==> src/rtl/int_source_ctrl_if.sv <==
// Signal bundle between the interrupt front end and its software/core side.
// The master drives requests and control strobes; the slave is int_source_ctrl.
interface int_source_ctrl_if #(
    parameter int N_SRC = 8
);
    localparam int IDW = $clog2(N_SRC);

    logic [N_SRC-1:0] irq_in;
    logic             mask_we;
    logic [N_SRC-1:0] mask_wdata;
    logic             clr_we;
    logic [N_SRC-1:0] clr_wdata;
    logic             eret;
    logic             int_out;
    logic [IDW-1:0]   cause_id;
    logic             cause_valid;
    logic [N_SRC-1:0] pending;
    logic [N_SRC-1:0] mask;

    modport master (
        output irq_in, mask_we, mask_wdata, clr_we, clr_wdata, eret,
        input  int_out, cause_id, cause_valid, pending, mask
    );

    modport slave (
        input  irq_in, mask_we, mask_wdata, clr_we, clr_wdata, eret,
        output int_out, cause_id, cause_valid, pending, mask
    );
endinterface

==> src/rtl/int_source_ctrl.sv <==
// Multi-source interrupt front end: synchronizes request lines, latches rising edges,
// masks and arbitrates by fixed priority, and drives one registered INT pulse per grant.
module int_source_ctrl #(
    parameter int N_SRC   = 8,
    parameter int PULSE_W = 2
) (
    input  logic             clk,
    input  logic             reset,
    int_source_ctrl_if.slave bus
);
    localparam int IDW = $clog2(N_SRC);
    localparam int CW  = (PULSE_W > 1) ? $clog2(PULSE_W) : 1;

    typedef enum logic [1:0] {
        ST_IDLE    = 2'd0,
        ST_ASSERT  = 2'd1,
        ST_SERVICE = 2'd2
    } state_t;

    // Lowest set index wins; bit 0 has the highest priority.
    function automatic logic [IDW-1:0] lowest_index(input logic [N_SRC-1:0] vec);
        logic [IDW-1:0] idx;
        idx = '0;
        for (int i = N_SRC - 1; i >= 0; i--) begin
            if (vec[i]) begin
                idx = IDW'(i);
            end
        end
        return idx;
    endfunction

    logic [N_SRC-1:0] r_s1;
    logic [N_SRC-1:0] r_s2;
    logic [N_SRC-1:0] r_s3;
    logic [N_SRC-1:0] r_pending;
    logic [N_SRC-1:0] r_mask;
    state_t           r_state;
    logic [CW-1:0]    r_cnt;
    logic             r_int_out;
    logic [IDW-1:0]   r_cause_id;
    logic             r_cause_valid;

    logic [N_SRC-1:0] w_edge;
    logic [N_SRC-1:0] w_eligible;
    logic             w_grant;
    logic [IDW-1:0]   w_winner;
    logic [N_SRC-1:0] w_grant_vec;
    logic [N_SRC-1:0] w_clr_vec;

    always_comb begin
        w_edge      = r_s2 & ~r_s3;
        w_eligible  = r_pending & ~r_mask;
        w_grant     = (r_state == ST_IDLE) && (w_eligible != '0);
        w_winner    = lowest_index(w_eligible);
        w_grant_vec = '0;
        if (w_grant) begin
            w_grant_vec[w_winner] = 1'b1;
        end else begin
            w_grant_vec = '0;
        end
        if (bus.clr_we) begin
            w_clr_vec = bus.clr_wdata;
        end else begin
            w_clr_vec = '0;
        end
    end

    always_ff @(posedge clk or posedge reset) begin
        if (reset) begin
            r_s1 <= '0;
            r_s2 <= '0;
            r_s3 <= '0;
        end else begin
            r_s1 <= bus.irq_in;
            r_s2 <= r_s1;
            r_s3 <= r_s2;
        end
    end

    // A fresh edge outranks both the grant clear and the software clear.
    always_ff @(posedge clk or posedge reset) begin
        if (reset) begin
            r_pending <= '0;
            r_mask    <= '0;
        end else begin
            r_pending <= (r_pending & ~w_clr_vec & ~w_grant_vec) | w_edge;
            if (bus.mask_we) begin
                r_mask <= bus.mask_wdata;
            end else begin
                r_mask <= r_mask;
            end
        end
    end

    always_ff @(posedge clk or posedge reset) begin
        if (reset) begin
            r_state       <= ST_IDLE;
            r_cnt         <= '0;
            r_int_out     <= 1'b0;
            r_cause_id    <= '0;
            r_cause_valid <= 1'b0;
        end else begin
            case (r_state)
                ST_IDLE: begin
                    r_cnt <= '0;
                    if (w_grant) begin
                        r_state       <= ST_ASSERT;
                        r_cause_id    <= w_winner;
                        r_int_out     <= 1'b1;
                        r_cause_valid <= 1'b1;
                    end else begin
                        r_int_out     <= 1'b0;
                        r_cause_valid <= 1'b0;
                    end
                end
                // eret is deliberately not looked at until the pulse has finished.
                ST_ASSERT: begin
                    if (r_cnt == CW'(PULSE_W - 1)) begin
                        r_state   <= ST_SERVICE;
                        r_int_out <= 1'b0;
                        r_cnt     <= '0;
                    end else begin
                        r_cnt <= r_cnt + CW'(1);
                    end
                end
                ST_SERVICE: begin
                    if (bus.eret) begin
                        r_state       <= ST_IDLE;
                        r_cause_valid <= 1'b0;
                    end else begin
                        r_state <= ST_SERVICE;
                    end
                end
                default: begin
                    r_state       <= ST_IDLE;
                    r_cnt         <= '0;
                    r_int_out     <= 1'b0;
                    r_cause_valid <= 1'b0;
                end
            endcase
        end
    end

    assign bus.int_out     = r_int_out;
    assign bus.cause_id    = r_cause_id;
    assign bus.cause_valid = r_cause_valid;
    assign bus.pending     = r_pending;
    assign bus.mask        = r_mask;
endmodule

==> src/flat_wrapper.sv <==
// flat-port wrapper written by rule: the top's interface ports become plain ports
module int_source_ctrl_flat 
#(
    parameter int N_SRC   = 8,
    parameter int PULSE_W = 2
)
  (clk, reset, bus_irq_in, bus_mask_we, bus_mask_wdata, bus_clr_we, bus_clr_wdata, bus_eret, bus_int_out, bus_cause_id, bus_cause_valid, bus_pending, bus_mask);
  int_source_ctrl_if #(.N_SRC(N_SRC)) bus_i ();
  input  logic clk;
  input  logic reset;
  input wire logic [$bits(bus_i.irq_in)-1:0] bus_irq_in;
  input wire logic [$bits(bus_i.mask_we)-1:0] bus_mask_we;
  input wire logic [$bits(bus_i.mask_wdata)-1:0] bus_mask_wdata;
  input wire logic [$bits(bus_i.clr_we)-1:0] bus_clr_we;
  input wire logic [$bits(bus_i.clr_wdata)-1:0] bus_clr_wdata;
  input wire logic [$bits(bus_i.eret)-1:0] bus_eret;
  output wire logic [$bits(bus_i.int_out)-1:0] bus_int_out;
  output wire logic [$bits(bus_i.cause_id)-1:0] bus_cause_id;
  output wire logic [$bits(bus_i.cause_valid)-1:0] bus_cause_valid;
  output wire logic [$bits(bus_i.pending)-1:0] bus_pending;
  output wire logic [$bits(bus_i.mask)-1:0] bus_mask;
  assign bus_i.irq_in = bus_irq_in;
  assign bus_i.mask_we = bus_mask_we;
  assign bus_i.mask_wdata = bus_mask_wdata;
  assign bus_i.clr_we = bus_clr_we;
  assign bus_i.clr_wdata = bus_clr_wdata;
  assign bus_i.eret = bus_eret;
  assign bus_int_out = bus_i.int_out;
  assign bus_cause_id = bus_i.cause_id;
  assign bus_cause_valid = bus_i.cause_valid;
  assign bus_pending = bus_i.pending;
  assign bus_mask = bus_i.mask;
  int_source_ctrl #(.N_SRC(N_SRC), .PULSE_W(PULSE_W)) u_core (.clk(clk), .reset(reset), .bus(bus_i));
endmodule
==> config.mk <==
export PLATFORM = asap7
export DESIGN_NAME = int_source_ctrl_flat
export DESIGN_NICKNAME = d
export VERILOG_FILES = /design/src/rtl/int_source_ctrl_if.sv /design/src/rtl/int_source_ctrl.sv /design/src/flat_wrapper.sv
export SDC_FILE = /design/constraint.sdc
export NUM_CORES = 1
export LEC_CHECK = 0
export BUFFER_PORTS_ARGS = -buffer_cell BUFx2_ASAP7_75t_R
export CORE_UTILIZATION = 41
export CORNER = TC
export DETAILED_ROUTE_END_ITERATION = 12
export REMOVE_ABC_BUFFERS = 1
export SETUP_SLACK_MARGIN = 40.0
export SLEW_MARGIN = 0
export SYNTH_ARGS = -nofsm -noshare
export SYNTH_HDL_FRONTEND = slang
export SYNTH_SLANG_ARGS = --single-unit
==> constraint.sdc <==
# times in ps, capacitances in fF
create_clock -name clk -period 250 [get_ports clk]
set_input_delay 50 -clock clk [delete_from_list [all_inputs] [get_ports clk]]
set_output_delay 50 -clock clk [all_outputs]
set_load 2 [all_outputs]
==> results.ini <==
[outcome]
status = completed

[synth]
synth.avg_cell_area_um2 = 0.158
synthTopCellsByArea = DFFASRHQNx1, NAND2x1, INVx1, OA21x2, AO21x1
netlist-cell-type-count = 26
ys_warn_count = 1
synthesis.area_um2 = 29.7
ys_ff_latch = 48
synth.top_cell.area_share_pct = 61.3
synth-seq-area-share_pct = 61.3
synth_top_area_cell = DFFASRHQNx1
syn-instance-count = 188

[floorplanning]
die-area_um2 = 110
fp-row-count = 31
die_h_um = 10.5
fp.dieW_um = 10.5
start_util_pct = 41.8
coreArea_um2 = 71.0
io_pins = 50

[route]
firstDrtPassIters = 3
drc = 0
detail_route.wl_per_cell_um = 1.35
ant_nets = 0
vias = 2090
drt_iter0_markers = 39
wirelength_um = 539
viasPerCell = 5.25

[setup_path]
critPathKind = reg2reg
cp.required_ps = 307
rrSetupSlack_ps = 16
crit_path_start_kind = flip-flop
timing.critical_path.to_type = flip-flop
critical_path.max_fanout = 3
worst_ep_arrival_time_ps = 291

[finish]
num-nets-final = 364
nFillCells = 381
synthToLayoutAreaGrowth_pct = 42.6
fin_area_um2 = 42.3
antennaDiodeCount = 0
layout-drive-gt1-share_pct = 42.9

[sta]
finalHoldViolCount = 0
rsz0062_at_grt = true
fin_crit_ps = 234
slew_headroom_pct = 74.4
tightest_slew_ps = 81.9
finalSetupViolations = 0
slew_violations = 0
period_share_pct = 93.6
setup_tns_ps = 0
skew_ps = 6.60
fmax_mhz = 4280

[pwr]
peakVddDrop_mv = 3.83
power_leakage_nw = 27.2
p_per_area_mw_per_mm2 = 16400

[clock_network]
clk_latency_ps = 58
cts_inserted_buffers = 5
cts_root_buf = BUFx2
clk_pin_slew_worst_paths_ps = 46
cts_tree = done
cts.sinks = 48
h-tree-depth = 2
clockBufferDepth = 2

[placed_design]
dp_hpwl_um = 402
place.gp.congestion = 0.532
place_area_um2 = 37.0
port-buffer-count = 49

[global_routing]
grt_pass1_vias = 2001
grt_start_max_net_pins = 32
grt_pass1_wl_um = 883
track_usage_pct = 6.26
grt.overflow.total = 0

[min_path]
hold_class = in2reg

[run]
maxCapViolCount = 0

## worst paths after layout
check	start	end	cells after the start
max	u_core.bus.mask[0]	u_core.bus.cause_id[0]	6
min	bus_eret	u_core.r_state[1]	3
max reg2reg	u_core.bus.mask[0]	u_core.bus.cause_id[0]	6
min reg2reg	u_core.r_s2[6]	u_core.r_s3[6]	1
max in group asynchronous	reset	u_core.bus.pending[6]	4
min in group asynchronous	reset	u_core.r_s1[0]	3
## per-stage QoR
step	instances	hold slack [ps]	power, W	setup WS, ps	utilization (%)
after floorplan	230	39.6	0.000458	28.0	-
after global placement	344	46.7	0.000520	22.3	52.2
after detailed placement	344	47.0	0.000520	18.8	52.2
after CTS	388	7.19	0.000673	8.49	58.2
after global routing	398	4.69	0.000720	8.93	59.6
final	398	7.76	0.000693	16.1	59.6
## routing by layer
metal / part of all wire [%] / wire length, um / vias up / track usage [%]
M1: - / - / 842 / -
M2: 36 / 194 / 1104 / 12.7
M3: 50 / 271 / 114 / 12.6
M4: 9.8 / 53 / 30 / 3.31
M5: 3.7 / 20 / 0 / 2.10
M6: 0 / 0 / 0 / 0
M7: 0 / 0 / - / 0
## synthesized netlist by cell type
cell,n
AOI22x1,5
AND4x1,1
AND3x1,2
INVx3,1
AO21x1,11
OAI21x1,3
OR4x1,1
INVx1,39
OR3x1,3
NOR2x1,2
TIEHIx1,1
NAND2x1,21
OA21x2,14
AO32x1,5
AND2x2,4
AND5x1,2
AOI21x1,1
AOI211x1,1
INVx2,8
OA22x2,1
OR2x2,2
AO22x1,5
OA211x2,2
BUFx2,3
DFFASRHQNx1,48
BUFx3,2
## flip-flops by register name, summed over array words and instances (netlist names)
signal	cells
u_core.bus.pending	8
u_core.bus.mask	8
u_core.r_s2	8
u_core.r_state	2
u_core.r_s3	8
u_core.bus.cause_id	3
u_core.bus.int_out	1
u_core.r_cnt	1
u_core.r_s1	8
u_core.bus.cause_valid	1
## worst max-delay path, cell delays in order, from the launching register on
cell	delay [ps]
DFFASRHQNx1	76
BUFx3	28
AO22x2	28
OR4x1	42
BUFx3	24
AO21x1	20
OA21x2	17
## cell type report
| type | count | area, um^2 | area share, % |
|---|---|---|---|
| Sequential cell | 48 | 18.2 | 43.0 |
| Multi-Input combinational cell | 86 | 8.89 | 21.0 |
| Timing Repair Buffer | 98 | 8.38 | 19.8 |
| Inverter | 48 | 2.29 | 5.41 |
| Tie cell | 48 | 2.10 | 4.96 |
| Tap cell | 62 | 1.81 | 4.27 |
| Clock buffer | 5 | 0.365 | 0.861 |
| Clock inverter | 3 | 0.277 | 0.655 |
## logic make-up (layout without fill, tap and decap cells)
kind of cell	Yosys count	after routing	share of synthesized area (%)
other cells	1	48	0.147
compound gates	48	48	18.1
buf+inv	53	154	8.89
simple gates	38	38	11.5
flops	48	48	61.3
## what timing repair did
item	in CTS	in global routing
setup buffers	19	10
setup endpoints to repair	29	32
pin swaps	12	6
endpoints found under the hold margin	13	0
hold buffers	17	0
resized for setup	27	7
## where the power goes
| part | internal, W | switching (W) | leakage [nW] |
|---|---|---|---|
| Combinational | 0.000174 | 0.000148 | 17.8 |
| Clock | 0.0000272 | 0.0000766 | 0.674 |
| Sequential | 0.000244 | 0.0000237 | 8.71 |
## cell usage in the layout, fill, tap and decap left out, drive strengths merged
master	synthesis	final
AND2	4	4
AND3	2	2
AND4	1	1
AND5	2	2
AO21	11	11
AO22	5	5
AO32	5	5
AOI21	1	1
AOI211	1	1
AOI22	5	5
BUF	5	103
DFFASRHQN	48	48
INV	48	51
NAND2	21	21
NOR2	2	2
OA21	14	14
OA211	2	2
OA22	1	1
OAI21	3	3
OR2	2	2
OR3	3	3
OR4	1	1
TIEHI	1	48
(Power assumes the default switching activity.)
